File: config.mk
export PLATFORM = asap7
export DESIGN_NAME = noise_generator
export DESIGN_NICKNAME = d
export VERILOG_FILES = /design/src/rtl/noise_generator.sv
export SDC_FILE = /design/constraint.sdc
export NUM_CORES = 1
export LEC_CHECK = 0
export BUFFER_PORTS_ARGS = -buffer_cell BUFx2_ASAP7_75t_R
export CAP_MARGIN = 20
export CORE_MARGIN = 0.5
export CORE_UTILIZATION = 65
export CORNER = BC
export CTS_BUF_LIST = BUFx8_ASAP7_75t_R
export CTS_CLUSTER_SIZE = 20
export DETAILED_ROUTE_END_ITERATION = 16
export PLACE_DENSITY = 0.9
export SLEW_MARGIN = 15
export SYNTH_ARGS = -nofsm -noshare
export SYNTH_HDL_FRONTEND = slang
export SYNTH_SLANG_ARGS = --single-unit
export TNS_END_PERCENT = 10
File: constraint.sdc
# times in ps, capacitances in fF
create_clock -name clk -period 370 [get_ports clk]
set_input_delay 74 -clock clk [delete_from_list [all_inputs] [get_ports clk]]
set_output_delay 74 -clock clk [all_outputs]
set_load 5 [all_outputs]
File: src/rtl/noise_generator.sv
// noise_generator: SN76489-style noise channel, a rate divider or tone-3 edge clocks
// a Fibonacci LFSR in periodic or white-noise mode.
module noise_generator #(
    parameter int LFSR_WIDTH = 15,
    parameter int TAP_WHITE = 1,
    parameter logic [LFSR_WIDTH-1:0] LFSR_SEED = {1'b1, {(LFSR_WIDTH-1){1'b0}}}
) (
    input  logic       clk,
    input  logic       rst,
    input  logic       ce,
    input  logic       wr,
    input  logic [2:0] wr_data,
    input  logic       tone3_in,
    output logic       snd_out
);
    logic [2:0] ctrl;
    logic [6:0] cnt;
    logic phase, t3_q, ext, wrap, shift, fb;
    logic [LFSR_WIDTH-1:0] lfsr;
    always_comb begin
        ext = &ctrl[1:0];
        wrap = cnt == 7'd1;
        shift = ext ? (tone3_in && !t3_q) : (ce && wrap && !phase);
        fb = ctrl[2] ? lfsr[0] ^ lfsr[TAP_WHITE] : lfsr[0];
    end
    // NF=3 reloads to zero, but the divider is idle in that mode until the next write
    always_ff @(posedge clk) begin
        if (rst) begin
            ctrl <= '0;
            cnt <= 7'd16;
            phase <= 1'b0;
            t3_q <= 1'b0;
            lfsr <= LFSR_SEED;
        end else begin
            t3_q <= tone3_in;
            if (wr) begin
                ctrl <= wr_data;
                cnt <= 7'd16 << wr_data[1:0];
                phase <= 1'b0;
                lfsr <= LFSR_SEED;
            end else begin
                if (ce && !ext) begin
                    cnt <= wrap ? 7'd16 << ctrl[1:0] : cnt - 7'd1;
                    phase <= wrap ? ~phase : phase;
                end
                if (shift)
                    lfsr <= {fb, lfsr[LFSR_WIDTH-1:1]};
            end
        end
    end
    assign snd_out = lfsr[0];
endmodule

### After elaboration in Yosys (flattened, before gate mapping)

Cells that the tools add are included.

* bitwise operators: 2
* shift operators: 2
* reduce and logical (&&, ||, !) cells: 11
* equality and inequality tests: 1
* $add $sub $neg: 1
* muxes and demuxes: 5

Operators with widths (count)
* 7-bit two-way mux: 3
* 5-bit by 2-bit left shift with 7-bit output, first input constant: 2
* 7-bit by 1-bit == test with 1-bit output, second input constant: 1
* 7-bit by 1-bit subtractor with 7-bit output, second input constant: 1
* 1-bit logical AND: 4
* 2-bit AND reduction: 2
* 1-bit zero test: 3
* 1-bit two-way mux: 2
* 2-bit nonzero test: 1
* 2-bit OR reduction: 1
* 1-bit NOT: 1
* 1-bit XOR: 1

* word-level logic and storage cells: 27
* input port bits: 8
* output and inout bits: 1
* register bits: 27

### Longest topological paths before layout

Gate-level depths: netlist (run 1).

* word-level depth: 5
* depth in mapped cells: 6
* gate-level depth less buffers: 4

### Worst setup path before layout (run 1)

No wires, ideal clock.

* kind: input -> register
* start point: input ce
* end point: register lfsr[5]
* slack: 167.6 ps
* data arrival time: 187.1 ps
* stages: 5
* path buffers: 1
* cell sequence: OA21x2 -> AND5x2 -> BUFx3 -> OR3x1 -> OA211x2

* longest elaborated chain between the ends: 3

RTL lines
* start: declaration: line 10 `input logic ce,`
* 1-bit logical AND (2 in a row): line 23 `shift = ext ? (tone3_in && !t3_q) : (ce && wrap && !phase);`
* 1-bit two-way mux: line 23
* end signal: assignment: line 47 `lfsr <= {fb, lfsr[LFSR_WIDTH-1:1]};`
* end: declaration: line 19 `logic [LFSR_WIDTH-1:0] lfsr;`

No other way between the ends.
A chain may end at the register's enable or synchronous reset.

### Final worst setup path (run 1)

* start point: register cnt[1]
* end point: register lfsr[10]

* longest elaborated chain between the ends: 4

RTL lines
* start: declaration: line 17 `logic [6:0] cnt;`
* start signal: assignment: line 38 `cnt <= 7'd16 << wr_data[1:0];`
* start signal: assignment: line 43 `cnt <= wrap ? 7'd16 << ctrl[1:0] : cnt - 7'd1;`
* 7-bit by 1-bit == test with 1-bit output: line 22 `wrap = cnt == 7'd1;`
* 1-bit logical AND (2 in a row): line 23
* 1-bit two-way mux: line 23

No other way between the ends.

==> results of run 1 <==
[placed cells by master, fill, tap and decap left out, drive strengths merged, types with 3 or more instances in the layout]
cell type	n
NOR2	5
AND3	6
INV	22
AND2	4
BUF	11
XNOR2	3
OA211	16
OA21	10
NAND2	4
AO32	3
OR3	14
DFFHQN	27
[path summary, 6_finish.rpt]
path,to,start,depth (start not counted),slack (ps)
setup reg to reg,lfsr[10],cnt[1],4,163
hold / removal,lfsr[12],lfsr[12],1,40
setup / recovery,lfsr[10],cnt[1],4,163
hold reg to reg,lfsr[12],lfsr[12],1,40
[cell families after synthesis]
logic type | after synthesis | synth area share
buffers and inverters | 28 | 0.0862
xor gates and xnor gates | 3 | 0.0261
DFF | 27 | 0.427
and+or+nand+nor | 41 | 0.227
AOI/OAI and AO/OA | 37 | 0.234
[cell usage after synthesis]
cell type,count,area [um2]
NOR2x1,4,0.350
AND5x2,2,0.583
OR2x2,2,0.175
AOI211x1,2,0.350
DFFHQNx1,27,7.87
AND4x1,1,0.102
AND4x2,1,0.117
NAND2x1,4,0.350
BUFx2,4,0.292
OA211x2,16,1.87
OR3x1,14,1.22
AO221x1,1,0.146
OA21x2,10,1.02
BUFx6f,2,0.292
AO21x1,1,0.0875
NAND3x1,1,0.160
XNOR2x2,3,0.481
BUFx3,1,0.0875
OR4x1,1,0.102
INVx1,21,0.919
OAI21x1,1,0.117
AOI21x1,2,0.233
NOR2x2,1,0.146
AO32x1,3,0.350
AND3x1,6,0.525
AO33x2,1,0.146
AND2x2,4,0.350
[per-layer routing]
metal | up-vias | routed length, um
M1 | 488 | -
M4 | 8 | 17
M6 | 0 | 0
M5 | 0 | 5
M3 | 52 | 149
M2 | 686 | 98
M7 | - | 0
[final cells by class]
cell class	instances	area [um2]	area share
clock buffer	3	0.525	0.0262
clock inverter	1	0.0437	0.00218
inverter	21	0.919	0.0459
multi-input combinational	81	8.98	0.448
sequential	27	7.87	0.393
tap	38	1.11	0.0553
timing repair buffer	8	0.583	0.0291
[stage by stage]
stage               hold WS, ps  cell area (um2)  setup slack, ps  total power, W   util
CTS                        40.9             20.0              165        0.000217  0.746
global route               42.8             20.0              158        0.000222  0.746
floorplan                  38.9             18.4              168        0.000146      -
global placement           40.4             19.5              142        0.000149  0.724
detailed placement         40.4             19.5              140        0.000149  0.724
finish                     40.3             20.0              163        0.000217  0.746
[registers in the layout (all words and copies together), names as in the netlist]
| register | flops |
|---|---|
| t3_q | 1 |
| cnt | 7 |
| phase | 1 |
| lfsr | 15 |
| ctrl | 3 |
[power groups by stage]
stage / clock network [W] / registers, W / logic (W)
6_report: 0.0000714 / 0.000119 / 0.0000268
5_1_grt: 0.0000748 / 0.000119 / 0.0000278
4_1_cts: 0.0000718 / 0.000119 / 0.0000267
3_5_place_dp: 0 / 0.000123 / 0.0000266
3_3_place_gp: 0 / 0.000122 / 0.0000261
2_1_floorplan: 0 / 0.000122 / 0.0000248
[worst max-delay path: cells and delay by family (launching register included)]
kind | cells | cell delay, ps
flip-flops | 1 | 58
AO/OA/AOI/OAI | 1 | 31
AND/OR/NAND/NOR | 3 | 114
==> qor.yml, run 1 <==
status: "finished clean"
m2_usage: 0.183
die_h_um: 6.33
end_kind: "flop"
cts_made_buffers: 3
post-place-cells: 175
hold_viol_final: 0
worstPathCellList: "AND5x2, AND5x2, NOR2x2, OA211x2"
gp_congestion: 0.512
cp_slowest_stage_delay_ps: 58
drc: 0
grt_pass1_vias: 1143
drtPass1Iterations: 2
antenna_cells: 0
p_per_area_mw_per_mm2: 10800
setup_tns_ps: 0
crit_type: "flop to flop"
initial_core_util: 0.686
cts-root-buf: "BUFx8"
busiest_layer: "M3"
synthesis.area_um2: 18.4
finalMaxSlewViolations: 0
final_cell_count_no_fill: 179
vias: 1234
worst_pin_slew_ps: 70.0
required_ps: 404
io_buffers: 8
clk_path_buf_depth: 2
vias_per_cell: 6.89
cts.sinks: 27
setup_viol: 0
first_iter_violations: 49
p_sw_w: 0.0000505
hp-class: "flop to flop"
path_max_fanout: 16
drt-wirelength-per-cell_um: 1.51
p_int_w: 0.000167
max_freq_ghz: 4.83
rows: 19
synth.distinct_cells: 27
dpl.hpwl_um: 203
grt_use_total: 0.0904
power_frac_seq: 0.548
leakagePower_nw: 13.4
clk_latency_ps: 35
use_m3: 0.197
cts_tree: "done"
die_area_um2: 40.0
ys_seq_area_frac: 0.427
postCtsHoldBufs: 0
core_um2: 26.9
post-cts-setup-buffers: 0
yosys_warnings: 1
use_m4: 0.0269
synth_cells: 136
die_w_um: 6.33
wl_um: 271
io_pins: 9
grt_max_degree: 19
min_period_ps: 207
power_frac_comb: 0.123
cp.arrival_ps: 241
ctsResizeCount: 0
synth.net_count: 144
startpoint_type: "flop"
num-fill-cells: 134
period_share: 0.560
final_net_count: 150
htree_levels: 1
syn_to_final_growth_pct: 8.61
ir_drop_uv: 7020
drive_gt1_frac: 0.362
drtAntennaViolNets: 0
max_cap_viol_count: 0
clockPowerShare: 0.329
maxSlewHeadroom: 0.781
path_clk_slew_ps: 14
finClkSkew_ps: 1.96
rsz0062_at_grt: "false"
synth-seq-cells: 27
avgSynthCellArea_um2: 0.136
grt-ovfl-total: 0
swShare: 0.232
slowest_stage: "DFFHQNx1"
path_common_cell: "AND5x2"
grt_pass1_wl_um: 471
(Power assumes the default switching activity.)
==> run 2: changes to the inputs <==
CORE_UTILIZATION = 61   (was 65)
PLACE_DENSITY = 0.86   (was 0.9)
clock period = 220 ps   (was 370 ps; I/O delays follow)
==> run 2 against run 1 <==
Compared with the run above:
- utilization shrank 5.4 points
- clock skew shrank 0.53 ps
- first-iteration DRC count grew 33%
- highest routed layer unchanged
- combinational power grew 74%
- cell count grew 2.8%
==> qor.yml, run 2 (synthesized netlist as in run 1, its figures left out) <==
clk_path_buf_depth: 2  # unchanged
path_max_fanout: 9  # -7
end_kind: "flop"
dpl.hpwl_um: 199  # -2.0%
hp-class: "primary input to flop"
min_period_ps: 188  # -18.9 ps
grt-ovfl-total: 0  # unchanged
setup_tns_ps: 0  # unchanged
drtAntennaViolNets: 0  # unchanged
grt_use_total: 0.0876  # -0.00287
grt_max_degree: 19  # unchanged
postCtsHoldBufs: 0  # unchanged
grt_pass1_wl_um: 473  # +0.42%
rows: 20  # +1
post-place-cells: 180  # +2.9%
gp_congestion: 0.483  # -5.6%
hold_viol_final: 0  # unchanged
cts_tree: "done"
die_w_um: 6.50  # +2.7%
reg_top3: "lfsr: 15 flops, cnt: 7 flops, ctrl: 3 flops"
setup_viol: 0  # unchanged
m4_length_um: 11  # -35%
leakagePower_nw: 13.7  # +2.5%
vias: 1184  # -4.1%
die_h_um: 6.50  # +2.7%
io_pins: 9  # unchanged
clockPowerShare: 0.325  # -0.004
final_cell_mix: "27 x DFFHQNx1, 22 x INVx1, 16 x OA211x2, 14 x OR3x1, 10 x OA21x2"
period_share: 0.856  # +0.296
p_per_area_mw_per_mm2: 17900  # +65%
m2Wirelength_um: 105  # +7.1%
final_net_count: 153  # +2.0%
htree_levels: 1  # unchanged
ctsResizeCount: 0  # unchanged
cp.arrival_ps: 216  # -25 ps
power_frac_comb: 0.128  # +0.005
first_iter_violations: 65  # +33%
cts_made_buffers: 3  # unchanged
largest_register: "lfsr"
worst_pin_slew_ps: 74.6  # +4.57 ps
post-cts-setup-buffers: 0  # unchanged
finalMaxSlewViolations: 0  # unchanged
clk_latency_ps: 35  # about the same
largest_reg_flops: 15  # unchanged
num-fill-cells: 146  # +9.0%
max_freq_ghz: 5.31  # +10%
cts-root-buf: "BUFx8"
startpoint_type: "flop"
drive_gt1_frac: 0.375  # +0.0133
swShare: 0.229  # -0.00383
crit_type: "flop to flop"
maxSlewHeadroom: 0.767  # -0.0143
fin_ws_ps: 31.6  # -131 ps
max_cap_viol_count: 0  # unchanged
multi_input_area_um2: 8.98  # unchanged
status: "finished clean"
core_um2: 29.5  # +9.6%
drt-wirelength-per-cell_um: 1.43  # -5.2%
initial_core_util: 0.626  # -0.0602
finClkSkew_ps: 1.43  # -0.528 ps
regArea_um2: 7.87  # unchanged
p_int_w: 0.000281  # +69%
m3_length_um: 143  # -4.0%
layout_commonest_cell: "DFFHQNx1"
drtPass1Iterations: 2  # unchanged
p_sw_w: 0.0000833  # +65%
required_ps: 248  # -156 ps
ir_drop_uv: 10100  # +44%
drc: 0  # unchanged
vias_per_cell: 6.43  # -6.7%
syn_to_final_growth_pct: 10.4
path_clk_slew_ps: 14  # about the same
cts.sinks: 27  # unchanged
grt_pass1_vias: 1163  # +1.7%
place_ws_ps: 28.0  # -111 ps
final_cell_count_no_fill: 184  # +2.8%
wl_um: 264  # -2.6%
rsz0062_at_grt: "false"
io_buffers: 8  # unchanged
antenna_cells: 0  # unchanged
power_frac_seq: 0.547  # about the same
die_area_um2: 42.2  # +5.5%
[run 2: cell types whose count changed in the layout (fill, tap and decap cells not counted)]
cell,delta
BUFx3,+3
[run 2: layout make-up]
class                   instances  area share
clock buffers                   3      0.0258
repair buffers                 11      0.0415
flip-flops and latches         27       0.387
well taps                      40      0.0573
inverters                      21      0.0451
multi-input cells              81       0.441
clock inverters                 1     0.00215
[run 2: layer usage]
layer,up-vias,GRT usage,share of wire
M7,-,0,0
M6,0,0,0
M5,0,0.0309,0.015
M4,8,0.0191,0.042
M3,46,0.187,0.54
M2,636,0.189,0.40
M1,494,-,-
[run 2: power groups by stage]
stage          logic [W]  registers [W]  clock network [W]
2_1_floorplan  0.0000417       0.000204                  0
6_report       0.0000465       0.000199           0.000119
3_5_place_dp   0.0000462       0.000205                  0
3_3_place_gp   0.0000454       0.000205                  0
5_1_grt        0.0000483       0.000200           0.000124
4_1_cts        0.0000464       0.000199           0.000121
[run 2: final timing paths]
| path | from | to | slack, ps | cells after the start |
|---|---|---|---|---|
| setup reg to reg | cnt[3] | lfsr[2] | 32 | 5 |
| hold reg to reg | lfsr[12] | lfsr[12] | 40 | 1 |
| setup / recovery | cnt[3] | lfsr[2] | 32 | 5 |
| hold / removal | tone3_in | t3_q | 22 | 2 |
[run 2: through the flow]
step                cell area (um2)  hold slack (ps)   util  power, W
detailed placement             19.8             40.3  0.672  0.000252
global placement               19.8             40.2  0.672  0.000251
CTS                            20.4             22.1  0.691  0.000366
global route                   20.4             21.1  0.691  0.000372
floorplan                      18.4             38.9      -  0.000246
finish                         20.4             22.2  0.691  0.000364
[run 2: critical path, stage by stage, from the launching register on]
cell	delay [ps]
DFFHQNx1	50
AND5x2	33
AND5x2	41
BUFx3	23
OR3x1	13
OA211x2	19
==> run 3: changes to the inputs <==
MAX_ROUTING_LAYER = M5   (was unset)
==> run 3 against run 2 <==
Compared with the run above:
- clock skew is 0.54 ps higher
- flip-flop and latch count stayed put
- cell count stayed put
- final area is 0.21% higher
- combinational power hardly changed
- clock power is 6% higher
- worst hold slack worse by 0.34 ps
- routed wire length is 1.5% lower
- largest power group unchanged
- highest routed layer unchanged
==> qor.yml, run 3 (synthesized netlist as in run 1, its figures left out) <==
maxSlewHeadroom: 0.780  # +0.0127
path_common_cell: "AND5x2"
first_iter_violations: 56  # -14%
max_cap_viol_count: 0  # unchanged
power_frac_comb: 0.125  # -0.003
core_um2: 29.5  # unchanged
cts.sinks: 27  # unchanged
clk_latency_ps: 36  # about the same
cts_tree: "done"
cp_slowest_stage_delay_ps: 50  # about the same
wl_um: 260  # -1.5%
p_sw_w: 0.0000888  # +6.6%
syn_to_final_growth_pct: 10.6
power_frac_seq: 0.536  # -0.011
reg_top3: "lfsr: 15 flops, cnt: 7 flops, ctrl: 3 flops"
path_max_fanout: 9  # unchanged
status: "finished clean"
post_dp_cell_area_um2: 19.8  # unchanged
ir_drop_uv: 9710  # -4.0%
end_kind: "flop"
min_from: "tone3_in"
vias: 1209  # +2.1%
clk_path_buf_depth: 2  # unchanged
final_cell_area_um2: 20.4  # +0.21%
grt_pass1_vias: 1105  # -5.0%
finClkSkew_ps: 1.98  # +0.541 ps
io_pins: 9  # unchanged
drtAntennaViolNets: 0  # unchanged
grt_use_total: 0.108  # +0.0206
slowest_stage: "DFFHQNx1"
largest_register: "lfsr"
reg2reg_depth: 5  # unchanged
drtPass1Iterations: 3  # +1
whs_ps: 21.9  # -0.338 ps
setup_tns_ps: 0  # unchanged
clockPowerShare: 0.339  # +0.014
required_ps: 249  # about the same
worstReg2RegStart: "cnt[3]"
ctsResizeCount: 0  # unchanged
grt_pass1_wl_um: 454  # -4.0%
min_period_ps: 188  # +0.0961 ps
post-cts-setup-buffers: 0  # unchanged
ff2ff_setup_slack_ps: 32  # about the same
vias_per_cell: 6.57  # +2.1%
finalMaxSlewViolations: 0  # unchanged
postCtsHoldBufs: 0  # unchanged
io_buffers: 8  # unchanged
grt-ovfl-total: 0  # unchanged
cts-root-buf: "BUFx8"
gp_congestion: 0.512  # +5.9%
grt_max_degree: 19  # unchanged
startpoint_type: "flop"
hp-class: "primary input to flop"
hold_path_end: "t3_q"
max_freq_ghz: 5.31  # about the same
period_share: 0.857  # about the same
final_cell_mix: "27 x DFFHQNx1, 21 x INVx1, 16 x OA211x2, 14 x OR3x1, 10 x OA21x2"
worst_pin_slew_ps: 70.5  # -4.08 ps
largest_reg_flops: 15  # unchanged
initial_core_util: 0.626  # unchanged
min_path_cells: 2  # unchanged
reg2reg_to: "lfsr[1]"
hold_viol_final: 0  # unchanged
worstPathCellList: "AND5x2, AND5x2, BUFx3, OR3x1, OA211x2"
dpl.hpwl_um: 191  # -3.8%
num-fill-cells: 149  # +2.1%
swShare: 0.239  # +0.0105
rows: 20  # unchanged
htree_levels: 1  # unchanged
layout_commonest_cell: "DFFHQNx1"
drive_gt1_frac: 0.382  # +0.00694
die_h_um: 6.50  # unchanged
cts_made_buffers: 3  # unchanged
leakagePower_nw: 13.7  # +0.36%
crit_type: "flop to flop"
die_w_um: 6.50  # unchanged
rsz0062_at_grt: "false"
p_per_area_mw_per_mm2: 18200  # +1.7%
drc: 0  # unchanged
cp.arrival_ps: 217  # about the same
final_net_count: 153  # unchanged
setup_viol: 0  # unchanged
drt-wirelength-per-cell_um: 1.41  # -1.5%
path_clk_slew_ps: 15  # about the same
p_int_w: 0.000283  # +0.55%
die_area_um2: 42.2  # unchanged
antenna_cells: 0  # unchanged
[run 3: worst max-delay path: cells and delay by family (launching register included)]
kind            cells  cell delay (ps)
simple gates        3               88
flops               1               50
compound gates      1               19
buf+inv             1               23
[run 3: per-stage QoR]
stage	std cells	utilization	worst slack [ps]	total power, W
floorplan	136	-	30.6	0.000246
global placement	180	0.672	30.5	0.000251
detailed placement	180	0.672	28.0	0.000251
CTS	184	0.693	31.8	0.000372
global route	184	0.693	26.1	0.000380
finish	184	0.693	31.6	0.000371
[run 3: power groups by stage]
stage / logic [W] / clock network [W] / registers [W]
3_5_place_dp: 0.0000460 / 0 / 0.000205
2_1_floorplan: 0.0000417 / 0 / 0.000204
6_report: 0.0000463 / 0.000126 / 0.000199
3_3_place_gp: 0.0000454 / 0 / 0.000205
5_1_grt: 0.0000482 / 0.000132 / 0.000199
4_1_cts: 0.0000462 / 0.000127 / 0.000199
[run 3: layout make-up]
type / count / area, um2 / share of cell area
Multi-Input combinational cell: 81 / 8.98 / 0.440
Sequential cell: 27 / 7.87 / 0.386
Tap cell: 40 / 1.17 / 0.0572
Inverter: 21 / 0.919 / 0.0450
Timing Repair Buffer: 11 / 0.846 / 0.0415
Clock buffer: 3 / 0.525 / 0.0257
Clock inverter: 1 / 0.0875 / 0.00429
[run 3: worst max-delay path by stage]
stage	startpoint	to	slack, ps	cells past startpoint
finish	cnt[3]	lfsr[1]	32	5
global route	cnt[3]	lfsr[1]	26	5
CTS	cnt[3]	lfsr[1]	32	5
detailed placement	cnt[3]	lfsr[1]	28	5
global placement	cnt[3]	lfsr[0]	31	5
floorplan	cnt[1]	lfsr[5]	31	6
[run 3: routing by layer]
| metal | wire, um | track usage | vias up |
|---|---|---|---|
| M5 | 6 | 0.0340 | 0 |
| M2 | 106 | 0.193 | 648 |
| M4 | 14 | 0.0150 | 9 |
| M7 | 0 | - | - |
| M3 | 133 | 0.165 | 58 |
| M1 | - | - | 494 |
| M6 | 0 | - | 0 |
